$ cat config.mk
export PLATFORM = ihp-sg13g2
export DESIGN_NAME = data_bus_bridge
export DESIGN_NICKNAME = d
export VERILOG_FILES = /design/src/rtl/data_bus_bridge_pkg.sv /design/src/rtl/data_bus_bridge_timeout.sv /design/src/rtl/data_bus_bridge.sv
export SDC_FILE = /design/constraint.sdc
export NUM_CORES = 1
export LEC_CHECK = 0
export ABC_AREA = 1
export BUFFER_PORTS_ARGS = -buffer_cell sg13g2_buf_2
export CAP_MARGIN = 20
export CELL_PAD_IN_SITES_DETAIL_PLACEMENT = 1
export CELL_PAD_IN_SITES_GLOBAL_PLACEMENT = 2
export CORE_ASPECT_RATIO = 0.8
export CORE_MARGIN = 17
export CORE_UTILIZATION = 34
export CTS_CLUSTER_SIZE = 5
export DETAILED_ROUTE_END_ITERATION = 8
export GPL_TIMING_DRIVEN = 0
export PLACE_DENSITY_LB_ADDON = 0.1
export SYNTH_ARGS = -nofsm -noshare
export SYNTH_HDL_FRONTEND = slang
export SYNTH_HIERARCHICAL = 1
export SYNTH_SLANG_ARGS = --single-unit
$ cat constraint.sdc
create_clock -name clk -period 4.9 [get_ports clk]
set_input_delay 0.245 -clock clk [delete_from_list [all_inputs] [get_ports clk]]
set_output_delay 0.245 -clock clk [all_outputs]
set_load 0.01 [all_outputs]
$ cat src/rtl/data_bus_bridge_pkg.sv
// data_bus_bridge_pkg
//   Shared definitions for the load/store data bus bridge:
//   - db_state_t : FSM state encoding (IDLE, REQ, WAIT, DONE), 2 bits.
//   - DEFAULT_TIMEOUT_CYCLES : default REQ+WAIT cycle budget before a fault.
//   - in_bus_phase() : true while a bus transaction is outstanding.
package data_bus_bridge_pkg;

  localparam int unsigned DEFAULT_TIMEOUT_CYCLES = 255;

  typedef enum logic [1:0] {
    DB_IDLE = 2'd0,
    DB_REQ  = 2'd1,
    DB_WAIT = 2'd2,
    DB_DONE = 2'd3
  } db_state_t;

  // REQ and WAIT are the states in which the bus owes us an answer; the
  // timeout counter runs only there.
  function automatic logic in_bus_phase(input db_state_t s);
    return (s == DB_REQ) || (s == DB_WAIT);
  endfunction

endpackage

$ cat src/rtl/data_bus_bridge_timeout.sv
// bus_timeout_counter
//   16-bit cycle counter guarding one bus transaction.
//   Ports:
//     clk     in   clock, rising edge
//     reset   in   synchronous active-high reset (count -> 0)
//     clear   in   force count to 0 (priority over enable)
//     enable  in   increment count this cycle
//     expired out  count == TIMEOUT_CYCLES
module bus_timeout_counter
  import data_bus_bridge_pkg::*;
#(
  parameter int unsigned TIMEOUT_CYCLES = DEFAULT_TIMEOUT_CYCLES
) (
  input  logic clk,
  input  logic reset,
  input  logic clear,
  input  logic enable,
  output logic expired
);

  localparam logic [15:0] LIMIT = 16'(TIMEOUT_CYCLES);

  logic [15:0] count;

  // Saturate rather than wrap so a stuck enable can never alias back to a
  // small value and hide an expiry.
  always_ff @(posedge clk) begin
    if (reset) begin
      count <= 16'd0;
    end else if (clear) begin
      count <= 16'd0;
    end else if (enable && (count != 16'hFFFF)) begin
      count <= count + 16'd1;
    end
  end

  assign expired = (count == LIMIT);

endmodule

$ cat src/rtl/data_bus_bridge.sv
// data_bus_bridge
//   Runs one handshaked bus transaction per core load/store, stalling the
//   core until it completes, and returns the raw 32-bit load word.
//   Ports:
//     clk, reset                  clock / synchronous active-high reset
//     core_ld, core_st            access request from the current instruction
//     memory_addr, write_data,    word address, lane-positioned data and
//     write_mask                  byte enables from memory_controller
//     load_data                   registered load word
//     stall                       hold PC/pipeline while high
//     mem_fault                   one-cycle pulse (DONE) on bus error/timeout
//     bus_req, bus_we, bus_addr,  registered bus request fields, stable from
//     bus_wdata, bus_wmask        IDLE exit until DONE
//     bus_gnt, bus_rvalid,        bus grant and response channel
//     bus_rdata, bus_err
//     dbg_state                   current FSM state
//
//   Handshake: a request is accepted in the cycle where bus_req=1 and
//   bus_gnt=1; bus_req and all request fields stay constant until then.
//   A response is accepted in any REQ/WAIT cycle where bus_rvalid=1 after
//   (or together with) the grant; bus_rdata/bus_err are ignored otherwise.
//   There is no backpressure on the response channel.
//
//   Timeout: the counter is 0 in the first REQ cycle and counts every
//   REQ/WAIT cycle, so TIMEOUT_CYCLES full cycles are allowed; in the cycle
//   where it equals TIMEOUT_CYCLES the access is abandoned, and that takes
//   priority over a response arriving in the same cycle.
module data_bus_bridge
  import data_bus_bridge_pkg::*;
#(
  parameter int unsigned TIMEOUT_CYCLES = DEFAULT_TIMEOUT_CYCLES
) (
  input  logic        clk,
  input  logic        reset,
  input  logic        core_ld,
  input  logic        core_st,
  input  logic [31:0] memory_addr,
  input  logic [31:0] write_data,
  input  logic [3:0]  write_mask,
  output logic [31:0] load_data,
  output logic        stall,
  output logic        mem_fault,
  output logic        bus_req,
  output logic        bus_we,
  output logic [31:0] bus_addr,
  output logic [31:0] bus_wdata,
  output logic [3:0]  bus_wmask,
  input  logic        bus_gnt,
  input  logic        bus_rvalid,
  input  logic [31:0] bus_rdata,
  input  logic        bus_err,
  output db_state_t   dbg_state
);

  db_state_t state;
  db_state_t next_state;

  logic core_req;
  logic launch;
  logic resp_fire;
  logic timeout;
  logic cnt_clear;
  logic cnt_enable;
  logic cnt_expired;

  assign core_req = core_ld | core_st;

  bus_timeout_counter #(
    .TIMEOUT_CYCLES(TIMEOUT_CYCLES)
  ) u_timeout (
    .clk     (clk),
    .reset   (reset),
    .clear   (cnt_clear),
    .enable  (cnt_enable),
    .expired (cnt_expired)
  );

  // State register
  always_ff @(posedge clk) begin
    if (reset) begin
      state <= DB_IDLE;
    end else begin
      state <= next_state;
    end
  end

  // Next-state logic plus the per-cycle events the datapath reacts to
  always_comb begin
    next_state = state;
    launch     = 1'b0;
    resp_fire  = 1'b0;
    timeout    = 1'b0;
    case (state)
      DB_IDLE: begin
        if (core_req) begin
          launch = 1'b1;
          // An all-zero store touches no byte, so no bus cycle is spent.
          if (core_st && (write_mask == 4'b0000)) begin
            next_state = DB_DONE;
          end else begin
            next_state = DB_REQ;
          end
        end
      end
      DB_REQ: begin
        if (cnt_expired) begin
          timeout    = 1'b1;
          next_state = DB_DONE;
        end else if (bus_gnt && bus_rvalid) begin
          resp_fire  = 1'b1;
          next_state = DB_DONE;
        end else if (bus_gnt) begin
          next_state = DB_WAIT;
        end
      end
      DB_WAIT: begin
        if (cnt_expired) begin
          timeout    = 1'b1;
          next_state = DB_DONE;
        end else if (bus_rvalid) begin
          resp_fire  = 1'b1;
          next_state = DB_DONE;
        end
      end
      DB_DONE: begin
        next_state = DB_IDLE;
      end
      default: begin
        next_state = DB_IDLE;
      end
    endcase
  end

  // Output logic
  always_comb begin
    stall      = ((state == DB_IDLE) && core_req) || in_bus_phase(state);
    cnt_clear  = (state == DB_IDLE) && (next_state == DB_REQ);
    cnt_enable = in_bus_phase(state);
    dbg_state  = state;
  end

  // Request fields: captured once at IDLE exit, held until the next launch.
  always_ff @(posedge clk) begin
    if (reset) begin
      bus_we    <= 1'b0;
      bus_addr  <= 32'd0;
      bus_wdata <= 32'd0;
      bus_wmask <= 4'd0;
    end else if (launch) begin
      bus_we    <= core_st;
      bus_addr  <= memory_addr;
      bus_wdata <= write_data;
      bus_wmask <= core_st ? write_mask : 4'd0;
    end
  end

  // bus_req is high exactly in REQ cycles, so it drops on grant or timeout
  // and is always low for DONE and the following IDLE cycle.
  always_ff @(posedge clk) begin
    if (reset) begin
      bus_req   <= 1'b0;
      mem_fault <= 1'b0;
    end else begin
      bus_req   <= (next_state == DB_REQ);
      mem_fault <= timeout || (resp_fire && bus_err);
    end
  end

  always_ff @(posedge clk) begin
    if (reset) begin
      load_data <= 32'd0;
    end else if (resp_fire) begin
      if (bus_err) begin
        load_data <= 32'd0;
      end else if (!bus_we) begin
        load_data <= bus_rdata;
      end
    end else if (timeout && !bus_we) begin
      load_data <= 32'd0;
    end
  end

endmodule

$ cat ihp-sg13g2_excerpts/config.mk
# Excerpt of ihp-sg13g2/config.mk
# The design's config.mk overrides what is set with ?=.
export DONT_USE_CELLS += \
sg13g2_lgcp_1 \
sg13g2_sighold \
sg13g2_slgcp_1 \
sg13g2_dfrbp_2
export CORE_MARGIN ?= 17.5
export PLACE_DENSITY ?= 0.65
export MIN_ROUTING_LAYER    ?= Metal2
export MAX_ROUTING_LAYER    ?= Metal5
$ cat ihp-sg13g2_excerpts/tech.lef
# Excerpt of ihp-sg13g2/lef/sg13g2_tech.lef
LAYER Metal1
  TYPE ROUTING ;
  DIRECTION HORIZONTAL ;
  PITCH 0.42 ;
  WIDTH 0.16 ;
END Metal1
LAYER Metal2
  TYPE ROUTING ;
  DIRECTION VERTICAL ;
  PITCH 0.48 ;
  WIDTH 0.20 ;
END Metal2
LAYER Metal3
  TYPE ROUTING ;
  DIRECTION HORIZONTAL ;
  PITCH 0.42 ;
  WIDTH 0.20 ;
END Metal3
LAYER Metal4
  TYPE ROUTING ;
  DIRECTION VERTICAL ;
  PITCH 0.48 ;
  WIDTH 0.20 ;
END Metal4
LAYER Metal5
  TYPE ROUTING ;
  DIRECTION HORIZONTAL ;
  PITCH 0.42 ;
  WIDTH 0.20 ;
END Metal5
# Excerpt of ihp-sg13g2/lef/sg13g2_stdcell.lef
SITE CoreSite
  CLASS CORE ;
  SIZE 0.48 BY 3.78 ;
END CoreSite
$ cat ihp-sg13g2_excerpts/setRC.tcl
# Excerpt of ihp-sg13g2/setRC.tcl
# Resistance in kohm and capacitance in pF, per um of wire. Final timing uses extracted values instead.
set_layer_rc -layer Metal2 -resistance 2.53519E-03 -capacitance 1.69121E-04
set_layer_rc -layer Metal3 -resistance 1.54329E-03 -capacitance 1.82832E-04
set_layer_rc -layer Metal4 -resistance 6.31424E-04 -capacitance 1.66454E-04
set_layer_rc -layer Metal5 -resistance 6.84051E-04 -capacitance 8.57431E-05
set_wire_rc -signal -resistance 2.07259E-03 -capacitance 1.73072E-04
set_wire_rc -clock -resistance 2.48603E-03 -capacitance 1.44812E-04
$ cat ihp-sg13g2_excerpts/cells.lib
/* Parts of the Liberty data used for synthesis and timing (excerpt, values as in the source). It
   holds, for a selection of cell families, the type with the most instances after synthesis (run
   1). Some cells of the worst setup path after synthesis (run 1) are included. Some of that path's
   arcs have their delay table, in full. Other cells, attributes and tables are omitted. */
/* ihp-sg13g2/lib/sg13g2_stdcell_typ_1p20V_25C.lib */
library (sg13g2_stdcell_typ_1p20V_25C) {
  delay_model : table_lookup;
  capacitive_load_unit (1,pf);
  leakage_power_unit : "1pW";
  time_unit : "1ns";
  voltage_unit : "1V";
  nom_temperature : 25;
  nom_voltage : 1.2;
  operating_conditions (sg13g2_stdcell_typ_1p20V_25C) {
    process : 1;
    temperature : 25;
    voltage : 1.2;
  }
  lu_table_template (TIMING_DELAY_7x7ds1) {
    variable_1 : input_net_transition;
    variable_2 : total_output_net_capacitance;
  }
  cell (sg13g2_dfrbpq_1) {
    area : 48.9888;
    cell_leakage_power : 510.516;
    pin (Q) {
      direction : "output";
      function : "IQ";
      max_capacitance : 0.3;
    }
    pin (CLK) {
      direction : "input";
      capacitance : 0.00276968;
    }
    pin (D) {
      direction : "input";
      capacitance : 0.00141962;
    }
    pin (RESET_B) {
      direction : "input";
      capacitance : 0.00508666;
    }
    ff (IQ,IQN) {
      clear : "RESET_B'";
      clocked_on : "CLK";
      next_state : "D";
    }
  }
  cell (sg13g2_inv_1) {
    area : 5.4432;
    cell_leakage_power : 63.0032;
    pin (Y) {
      direction : "output";
      function : "!(A)";
      max_capacitance : 0.3;
      timing () {
        related_pin : "A";
        timing_sense : negative_unate;
        timing_type : combinational;
        cell_rise (TIMING_DELAY_7x7ds1) {
          index_1 ("0.0186, 0.0966, 0.174, 0.3294, 0.6408, 1.263, 2.5074");
          index_2 ("0.001, 0.0234, 0.039, 0.0648, 0.108, 0.18, 0.3");
          values ( \
            "0.0205647, 0.0848969, 0.128137, 0.199515, 0.318905, 0.518173, 0.849492", \
            "0.0398334, 0.127379, 0.172342, 0.243951, 0.363448, 0.563548, 0.894211", \
            "0.0494593, 0.16103, 0.211237, 0.285953, 0.405855, 0.604919, 0.93662", \
            "0.06145, 0.213087, 0.276414, 0.363301, 0.491278, 0.693125, 1.02497", \
            "0.0755205, 0.288689, 0.374069, 0.487653, 0.64212, 0.86334, 1.20383", \
            "0.0904964, 0.386189, 0.508826, 0.663145, 0.869187, 1.1435, 1.52963", \
            "0.103076, 0.507299, 0.680755, 0.904929, 1.19043, 1.56201, 2.05537" \
          );
        }
      }
    }
    pin (A) {
      direction : "input";
      capacitance : 0.00286745;
    }
  }
  cell (sg13g2_nand2_1) {
    area : 7.2576;
    cell_leakage_power : 81.2456;
    pin (Y) {
      direction : "output";
      function : "!(A*B)";
      max_capacitance : 0.3;
    }
    pin (A) {
      direction : "input";
      capacitance : 0.00288593;
    }
    pin (B) {
      direction : "input";
      capacitance : 0.00297812;
    }
  }
  cell (sg13g2_nor2b_1) {
    area : 9.072;
    pin (Y) {
      direction : "output";
      function : "!(A+!B_N)";
      max_capacitance : 0.3;
      timing () {
        related_pin : "B_N";
        timing_sense : positive_unate;
        timing_type : combinational;
        cell_rise (TIMING_DELAY_7x7ds1) {
          index_1 ("0.0186, 0.0966, 0.174, 0.3294, 0.6408, 1.263, 2.5074");
          index_2 ("0.001, 0.0234, 0.039, 0.0648, 0.108, 0.18, 0.3");
          values ( \
            "0.0718906, 0.203199, 0.292994, 0.441362, 0.689935, 1.10338, 1.79305", \
            "0.105429, 0.236985, 0.327056, 0.475574, 0.724119, 1.13847, 1.82787", \
            "0.126989, 0.258726, 0.348764, 0.49739, 0.746092, 1.15988, 1.85035", \
            "0.15766, 0.290193, 0.380441, 0.529099, 0.777586, 1.19165, 1.88131", \
            "0.199678, 0.335331, 0.425212, 0.574097, 0.822785, 1.23694, 1.92687", \
            "0.257633, 0.399417, 0.489182, 0.638048, 0.887326, 1.3009, 1.99071", \
            "0.33249, 0.488753, 0.578974, 0.728364, 0.977157, 1.39116, 2.08124" \
          );
        }
      }
    }
    pin (A) {
      direction : "input";
      capacitance : 0.00292348;
    }
    pin (B_N) {
      direction : "input";
      capacitance : 0.00226593;
    }
  }
}
# == Word level (Yosys, flattened, before mapping) ==
# Index checks and enable logic that the tools add are counted.
# word_totals
ff_bits,121
latchBits,0
ram_bits,0
mem_bits_ro,0
input_bits,107
out_inout_bits,106
n_memories,0
# op_classes
n_addsub,1
multipliers,0
div_mod_pow,0
n_lt_le_gt_ge,0
n_eq_ne,7
shift,0
muxes,22
bitwise_logic,1
n_reduce_logical,17
# op_table
cell,n
32-bit two-way mux,4
16-bit by 1-bit adder with 16-bit output (second input constant),1
16-bit by 8-bit == test with 1-bit output (second input constant),1
16-bit != test (second input constant),1
2-bit two-way mux,7
1-bit two-way mux,8
2-bit case mux with 4 select lines,1
1-bit logical AND,7
2-bit by 1-bit == test with 1-bit output (second input constant),2
2-bit == test (second input constant),2
4-bit zero test,1
4-bit two-way mux,1
2-bit OR reduction,2
1-bit logical OR,3
3-bit != test (second input constant),1
2-bit zero test,1
1-bit case mux with 2 select lines,1
2-bit AND reduction,1
2-bit nonzero test,1
1-bit zero test,1
1-bit bitwise OR,1

# == Longest topological paths before layout ==
# Gate-level depths: netlist (run 1).
# depth
ltp_word,8
ltp_mapped,16
ltp_nobuf,14

# == Modules after synthesis ==
# The synthesis (run 1) kept the hierarchy.
# by_module_without_submodules
mod,instances,cells_each,area_each_um2,seq_area_each_um2
data_bus_bridge,1,586,9060.9,5143.8
bus_timeout_counter,1,123,1701.9,783.8

# == Worst setup path after synthesis (run 1) ==
# Ideal clock, no wire load.
# synth_path
path_kind,register -> register
from,reg u_timeout.count[0]
to,reg load_data[10]
setup_ns,0.121
arrival_ns,1.474
required_ns,4.779
setup_slack_ns,3.306
stages_incl_launch_ff,16
cell_sequence,dfrbpq_1 -> nand2_2 -> nor3_2 -> nand4_1 -> inv_1 -> nand2_1 -> nor3_1 -> nor2_1 -> nor2b_1 -> buf_2 -> nand3_1 -> buf_2 -> nand2_2 -> buf_8 -> nand2_1 -> nor2b_1
# synth_via
elab_chain_len,6
# synth_lines
element,line_no,source
"start, declared",data_bus_bridge_timeout.sv:23,logic [15:0] count;
"start signal, assigned",data_bus_bridge_timeout.sv:33,count <= count + 16'd1;
16-bit by 8-bit == test with 1-bit output *,data_bus_bridge_timeout.sv:37,assign expired = (count == LIMIT);
via cnt_expired,data_bus_bridge.sv:64,logic cnt_expired;
branches (longest 5 deep; another with 3-bit != test),n/a,
"end signal, assigned",data_bus_bridge.sv:176,load_data <= bus_rdata;
"end, declared",data_bus_bridge.sv:40,"output logic [31:0] load_data,"
# Mark *: on every way through the listed nets, which the timed path passes.
# A chain may end at the register's enable or synchronous reset.

# == Final worst setup path (run 1) ==
# layout_path
from,reg u_timeout.count[0]
to,reg load_data[24]
# The elaborated chain is that of the path after synthesis.

# == Cells and area after synthesis (run 1), for the excerpt's cell types ==
# synth_cells_by_type
cell_type,n,total_area_um2
dfrbpq_1,121,5927.6
inv_1,108,587.9
nand2_1,86,624.2
nor2b_1,35,317.5
other types (21),359,3305.6
all cells,709,10762.8

# == Cell delays on the worst setup path before layout (run 1) ==
# Ideal clock, no wire load.
# synth_path_start
path_kind,register -> register
launch_clk_at_ns,0.0000
# synth_arcs
cell_type,pins,edge_in_out,input_transition_ns,output_load_pF,cell_delay_ns
dfrbpq_1,CLK -> Q,rise -> rise,0.0000,0.0140,0.1852
nand2_2,A -> Y,rise -> fall,0.0671,0.0144,0.0741
nor3_2,C -> Y,fall -> rise,0.0620,0.0088,0.0949
nand4_1,A -> Y,rise -> fall,0.0965,0.0082,0.1432
inv_1,A -> Y,fall -> rise,0.1342,0.0060,0.0668
nand2_1,A -> Y,rise -> fall,0.0537,0.0057,0.0617
nor3_1,C -> Y,fall -> rise,0.0503,0.0090,0.1378
nor2_1,A -> Y,rise -> fall,0.1538,0.0051,0.0784
nor2b_1,B_N -> Y,fall -> fall,0.0516,0.0026,0.0769
buf_2,A -> X,fall -> fall,0.0340,0.0152,0.0874
nand3_1,A -> Y,fall -> rise,0.0368,0.0027,0.0362
buf_2,A -> X,rise -> rise,0.0350,0.0204,0.0938
nand2_2,B -> Y,rise -> fall,0.0532,0.0310,0.1131
buf_8,A -> X,fall -> fall,0.1044,0.0284,0.1126
nand2_1,A -> Y,fall -> rise,0.0291,0.0023,0.0294
nor2b_1,B_N -> Y,rise -> rise,0.0368,0.0014,0.0821
# synth_path_end
arrival_ns,1.4736
required_ns,4.7792
setup_slack_ns,3.3056

==> summary.md, run 1 <==
| Metric | Value |
|---|---|
| Outcome | finished, violations left |
| Violations in the final reports | fanout limit |
| Data arrival time at the worst-slack endpoint | 2.42 ns |
| Min Hold Slack | 0.0804 ns |
| Number of vias per cell after detailed routing | 5.02 |
| CTS root buffer | buf_8 |
| Post-synth design cell area | 10800 um2 |
| Number of clock sinks | 121 |
| Library cell occupying the most area in the post-synthesis netlist | dfrbpq_1 |
| Chip height | 193 um |
| Post-placement cell count | 1088 |
| Final clock skew | 0.0106 ns |
| Cell variety after synth | 25 |
| Pin count of the biggest net entering global routing | 17 |
| Total leakage power | 943 nW |
| DRC violation count after routing | 0 |
| Fraction of synthesized cell area taken by the top area cell type | 55.1% |
| Starting density of the core | 35.0% |
| Crit path buf inv count | 5 |
| Worst min-delay path category | input port to flip-flop |
| Critical Path Fanout Max | 8 |
| Number of global-route vias before repair | 6397 |
| Most instantiated flip-flop cell in the synthesis netlist | dfrbpq_1 |
| Number of DRC violations after detailed-routing iteration 0 | 165 |
| Via total after detailed routing | 5740 |
| Unrepaired setup endpoints after global routing | no |
| Worst-path clk slew | 0.02 ns |
| Remaining antenna violation count | 0 |
| Number of gates given a new drive strength after cts | 0 |
| Count of standard-cell rows | 41 |
| Fin Setup TNS | 0 ns |
| Wire length per cell | 25.6 um |
| Minimum clock period after layout | 2.18 ns |
| Pins over their slew limit | 0 |
| Total clock buffers created by CTS | 49 |
| Wire length of the first global-routing pass | 43.9 mm |
| Number of maximum-capacitance constraint violations | 0 |
| Setup CP Type | flip-flop to flip-flop |
| Cell chain of the critical path | nand2_2 -> nor3_2 -> nand4_1 -> inv_1 -> nand2_1 -> nor3_1 -> nor2_1 -> nor2b_1 -> buf_2 -> nand3_1 -> buf_2 -> nand2_2 -> buf_8 -> buf_1 -> nand2_1 -> nor2b_1 |
| Final GP Congestion | 0.567 |
| Fraction of the cycle the final worst path needs | 44.4% |
| Power Total | 3.31 mW |
| Mean instance size in the synthesized netlist | 15.2 um2 |
| Total inserted antenna cells | 0 |
| Setup Buffers After CTS | 0 |
| Tap Count | 0 |
| Area grow syn2layout | 43.5% |
| Number of nets in the layout | 1246 |
| HPWL after detailed placement | 23.6 mm |
| CTS tree | built |
| Largest delay contributor family on the critical path | simple AND/OR/NAND/NOR gates |
| Element type at the critical path start | flip-flop |
| First drt pass iteration count | 5 |
| Deepest clock path buffer count | 3 |
| Number of antenna violations at the first check in global routing | 0 |
| Number of max-fanout violations in the final report | 1 |
| Non-filler cells, final | 1144 |
| Utilization after layout | 50.3% |
| Required time at the endpoint of the critical path | 5.14 ns |
| Die ar. | 45000 um2 |
| Aggregate global routing overflow | 0 |
| Synth top cells by count | dfrbpq_1, inv_1, nand2_1, a21oi_1, o21ai_1 |
| Synthesized instance count | 709 |
| Pwr/cell area | 214 nW/um2 |
| Worst-skew pair later-pin latency | 0.37 ns |
| Fraction of layout instances using a drive strength above 1 | 25.0% |
| I/O pin count | 213 |
| VDD IR-drop max | 0.00343 V |
| Slew of the pin with the lowest slew margin | 0.385 ns |
| Number of synthesized register bits | 121 |
| Crit. End Element | flip-flop |
| Post-Route WL | 29.3 mm |
| Slowest CP cell | nor3_1 |
| Chip width | 233 um |
| Leading post-synthesis cells by cell area | dfrbpq_1, a21oi_1, nand2_1 |
| Number of hold-repair buffers added at the cts stage | 0 |
| Final setup fails | 0 |
| Fin. Hold Viols | 0 |
| GRT Resource Usage Total | 8.62% |
| Number of synthesis warnings | 4 |
| Number of input and output port buffers inserted | 212 |
| Top achievable clock speed | 0.459 GHz |
| Largest stage delay, worst path | 0.24 ns |
| Share of synthesized area occupied by flip-flops and latches | 55.1% |
| Most frequently used cell type in the post-synthesis netlist | dfrbpq_1 |
| Area of the core | 30700 um2 |
| Headroom to the max-slew limit | 84.6% |
| H-tree depth | 5 |
==> tightest hold or removal path, delay by kind of cell <==
| kind | cells | cell delay, ns |
|---|---|---|
| compound gates | 2 | 0.11 |
| buf+inv | 1 | 0.06 |
==> worst paths after layout <==
check / end / startpoint / cells past startpoint / slack, ns
worst min-delay path: bus_addr[21] / memory_addr[21] / 3 / 0.08
worst max register to register: load_data[24] / u_timeout/count[0] / 16 / 2.72
worst max-delay path: load_data[24] / u_timeout/count[0] / 16 / 2.72
worst min register to register: bus_wdata[9] / bus_wdata[9] / 2 / 0.28
==> power breakdown <==
group / switching (mW) / total, mW / internal, mW
sequential: 0.0368 / 1.52 / 1.48
clock: 0.390 / 1.36 / 0.970
combinational: 0.250 / 0.424 / 0.174
total: 0.676 / 3.31 / 2.63
==> layout make-up <==
class	instances	area, um2
clock inverter	7	38.1
fill	2186	15300
clock buffer	49	1500
inverter	109	595
tie	121	878
multi-input combinational	426	3740
sequential	121	5930
buffer	51	488
timing repair buffer	260	2270
==> through the flow <==
step           worst slack [ns]  area, um2
3_3_place_gp               2.83      13500
3_5_place_dp               2.68      13900
6_report                   2.72      15400
2_1_floorplan              3.31      11600
5_1_grt                    2.41      15400
4_1_cts                    2.67      15400
==> registers in the layout, indices dropped and copies added (netlist names) <==
name	cells
bus_we	1
dbg_state	2
u_timeout/count	16
bus_addr	32
bus_req	1
bus_wmask	4
mem_fault	1
load_data	32
bus_wdata	32
==> per-layer routing <==
layer	wire, um	vias to the layer above	global-route usage [%]
Metal4	244	0	0.109
Metal3	12800	40	14.2
Metal5	0	-	0
Metal1	-	3126	-
Metal2	16200	2574	21.0
==> cells in the final DEF, fill, tap and decap left out, drive strengths merged <==
cell,synthesis,layout
tiehi,2,121
nand3,56,56
xnor2,4,4
nand4,23,23
nand2,90,90
buf,51,360
a21oi,82,82
inv,109,116
a22oi,5,5
or4,1,1
nor2,48,48
nor2b,35,35
o21ai,66,66
nand2b,2,2
dfrbpq,121,121
and2,3,3
nor3,10,10
xor2,1,1
==> kinds of logic (layout without fill, tap and decap cells) <==
logic type | Yosys count | count (layout) | share of synthesized area, %
AND/OR/NAND/NOR | 268 | 268 | 21.1
buffers and inverters | 160 | 476 | 10.1
AO/OA/AOI/OAI | 153 | 153 | 13.0
flip-flops | 121 | 121 | 55.1
XOR/XNOR | 5 | 5 | 0.674
other | 2 | 121 | 0.135
Power figures use the tool's default switching activity.
==> run 2: changes to the inputs <==
--- a/config.mk
+++ b/config.mk
@@ -12,7 +12,7 @@
 export CELL_PAD_IN_SITES_GLOBAL_PLACEMENT = 2
 export CORE_ASPECT_RATIO = 0.8
 export CORE_MARGIN = 17
-export CORE_UTILIZATION = 34
+export CORE_UTILIZATION = 29
 export CTS_CLUSTER_SIZE = 5
 export DETAILED_ROUTE_END_ITERATION = 8
 export GPL_TIMING_DRIVEN = 0
==> constraint.sdc (replaced) <==
create_clock -name clk -period 1.8 [get_ports clk]
set_input_delay 0.09 -clock clk [delete_from_list [all_inputs] [get_ports clk]]
set_output_delay 0.09 -clock clk [all_outputs]
set_load 0.01 [all_outputs]
==> run 2 against run 1 <==
  * The flow finishes with violations (fanout limit, setup timing)
  * Wire length up 11%
  * Largest power group unchanged
  * Cell area grew 15%
  * Clock power rose to 2.7 times the previous value
  * Global-route usage decreased by 0.25 points
  * Via count grew 10%
  * Non-clock buffer count grew 147
  * Highest routed layer is now Metal5
  * Sequential power rose to 2.7 times the previous value
==> summary.md, run 2 (synthesis gave the netlist of run 1 again) <==
| Metric | Value |
|---|---|
| Crit. End Element | flip-flop |
| Number of stages on the worst hold path | 5 (+2) |
| Deepest clock path buffer count | 3 (unchanged) |
| Worst-case register-to-register setup slack | -0.04 ns (-2.76 ns) |
| GRT Resource Usage Total | 8.37% (-0.25 points) |
| Number of cells traversed by the worst register-to-register path | 16 (unchanged) |
| Pin count of the biggest net entering global routing | 17 (unchanged) |
| HPWL after detailed placement | 24.3 mm (+2.9%) |
| Unrepaired setup endpoints after global routing | yes |
| Post-Route WL | 32.6 mm (+11%) |
| Starting density of the core | 29.4% (-5.6 points) |
| Element type at the critical path start | flip-flop |
| Top achievable clock speed | 0.544 GHz (+18%) |
| H-tree depth | 5 (unchanged) |
| Number of antenna violations at the first check in global routing | 0 (unchanged) |
| Final GP Congestion | 0.557 (-1.6%) |
| Headroom to the max-slew limit | 84.9% (+0.22 points) |
| Data arrival time at the worst-slack endpoint | 2.08 ns (-0.34 ns) |
| Post-route setup slack | -0.0381 ns (-2.76 ns) |
| Largest registers in the final layout | bus_addr: 32 flops, bus_wdata: 32 flops, load_data: 32 flops |
| Total leakage power | 1190 nW (+26%) |
| Hold Path Sink | u_timeout/count[7] |
| Leading cell type in the layout, fill and taps excluded | buf_2 |
| Worst min-delay path category | input port to flip-flop |
| Power Total | 9.31 mW (+180%) |
| Chip height | 206 um (+6.8%) |
| Chip width | 249 um (+7.1%) |
| Violations in the final reports | fanout limit, setup timing |
| Remaining antenna violation count | 0 (unchanged) |
| Total inserted antenna cells | 0 (unchanged) |
| Number of nets in the layout | 1393 (+12%) |
| Worst reg2reg path startpoint | u_timeout/count[1] |
| Final setup fails | 24 (+24) |
| Utilization after layout | 48.7% (-1.6 points) |
| Count of standard-cell rows | 45 (+9.8%) |
| Worst-path clk slew | 0.03 ns (about the same) |
| Setup CP Type | flip-flop to flip-flop |
| Outcome | finished, violations left |
| Pwr/cell area | 523 nW/um2 (+140%) |
| CTS root buffer | buf_8 |
| Fraction of the cycle the final worst path needs | 102% (+58 points) |
| Tap Count | 0 (unchanged) |
| Number of max-fanout violations in the final report | 1 (unchanged) |
| Commonest non-fill, non-tap cells in the layout | buf_2, tiehi, dfrbpq_1, inv_1, buf_1 |
| Final clock skew | 0.00460 ns (-0.00604 ns) |
| Number of DRC violations after detailed-routing iteration 0 | 232 (+41%) |
| Area of the core | 36600 um2 (+19%) |
| DRC violation count after routing | 0 (unchanged) |
| Wire length of the first global-routing pass | 49.1 mm (+12%) |
| Aggregate global routing overflow | 0 (unchanged) |
| Wire length per cell | 25.2 um (-1.3%) |
| Number of global-route vias before repair | 7110 (+11%) |
| Critical Path Fanout Max | 8 (unchanged) |
| Fin. Hold Viols | 0 (unchanged) |
| Number of vias per cell after detailed routing | 4.89 (-2.5%) |
| Total clock buffers created by CTS | 49 (unchanged) |
| CTS tree | built |
| First drt pass iteration count | 4 (-1) |
| Fraction of layout instances using a drive strength above 1 | 27.6% (+2.6 points) |
| Endpoint of the lowest-slack register-to-register path | load_data[4] |
| Required time at the endpoint of the critical path | 2.05 ns (-3.09 ns) |
| Pins over their slew limit | 0 (unchanged) |
| Slew of the pin with the lowest slew margin | 0.379 ns (-0.00557 ns) |
| Die ar. | 51500 um2 (+14%) |
| Number of clock sinks | 121 (unchanged) |
| Minimum clock period after layout | 1.84 ns (-0.339 ns) |
| VDD IR-drop max | 0.00627 V (+83%) |
| Hold Path Origin | reset |
| Worst-skew pair later-pin latency | 0.37 ns (about the same) |
| Via total after detailed routing | 6318 (+10%) |
| I/O pin count | 213 (unchanged) |
| Number of input and output port buffers inserted | 212 (unchanged) |
| Number of maximum-capacitance constraint violations | 0 (unchanged) |
| Area grow syn2layout | 65.4% |
run 2: cell count changes in the layout (fill, tap and decap cells not counted), moves of 3 or more:
cell	delta
nand2_1	-15
nor2_1	-15
buf_2	+11
dfrbpq_2	+3
dlygate4sd3_1	+90
dfrbpq_1	-3
nor2_2	+15
buf_4	+5
nand2_2	+15
buf_1	+28
buf_16	+3
nor2b_2	+5
nor2b_1	-5
buf_8	+10
run 2: critical path, stage by stage, from the launching register on:
cell	delay [ns]
dfrbpq_2	0.19
nand2_2	0.07
nor3_2	0.11
nand4_1	0.16
inv_1	0.11
nand2_2	0.08
nor3_2	0.15
nor2_2	0.08
nor2b_1	0.08
buf_2	0.09
nand3_1	0.04
buf_2	0.11
nand2_2	0.14
buf_8	0.12
buf_16	0.08
nand2_2	0.03
nor2b_1	0.10
run 2: power breakdown:
group / internal (mW) / switching [mW]
sequential: 4.04 / 0.102
clock: 2.64 / 1.08
combinational: 0.697 / 0.753
run 2: what timing repair did:
| action | in CTS | in global routing |
|---|---|---|
| gates resized for setup | 43 | 56 |
| endpoints found under the hold margin | 90 | 0 |
| hold buffers | 90 | 0 |
| setup buffers | 53 | 14 |
| setup endpoints to repair | 49 | 50 |
| gates cloned | 0 | 0 |
| pin swaps | 9 | 16 |
run 2: worst max path at each step:
stage,startpoint,endpoint,slack [ns],cells after the start
after global routing,u_timeout/count[1],load_data[26],-0.18,16
after CTS,u_timeout/count[1],load_data[4],-0.03,16
final,u_timeout/count[1],load_data[4],-0.04,16
after floorplan,u_timeout/count[0],load_data[14],0.21,15
after global placement,u_timeout/count[0],u_timeout/count[5],-0.34,14
after detailed placement,u_timeout/count[0],load_data[18],-0.38,16
run 2: routing by layer:
layer   part of all wire (%)  wire (um)  up-vias  global-route usage (%)
Metal1                     -          -     3425                       -
Metal5                 0.015          5        -                       0
Metal3                    44      14200       37                    13.7
Metal4                   1.2        401        2                  0.0595
Metal2                    55      17900     2854                    20.5
run 2: area by class of cell:
type	count	area, um2
plain buffers	51	512
clock buffers	49	1500
clock inverters	7	38.1
fillers	2590	18800
inverters	109	602
multi-input cells	426	3870
flip-flops and latches	121	5930
tie cells	121	878
repair buffers	407	4470
run 2: per-stage QoR:
stage | setup WS [ns] | instance area (um2) | TNS (ns) | std cells | hold WS (ns)
floorplan | 0.206 | 11600 | 0 | 828 | 0.227
global placement | -0.345 | 13500 | -11.52 | 1040 | 0.276
detailed placement | -0.383 | 13900 | -14.44 | 1088 | 0.278
CTS | -0.0323 | 17500 | -0.524 | 1286 | 0.00152
global route | -0.181 | 17800 | -6.12 | 1291 | 0.00521
finish | -0.0381 | 17800 | -0.609 | 1291 | 0.0169
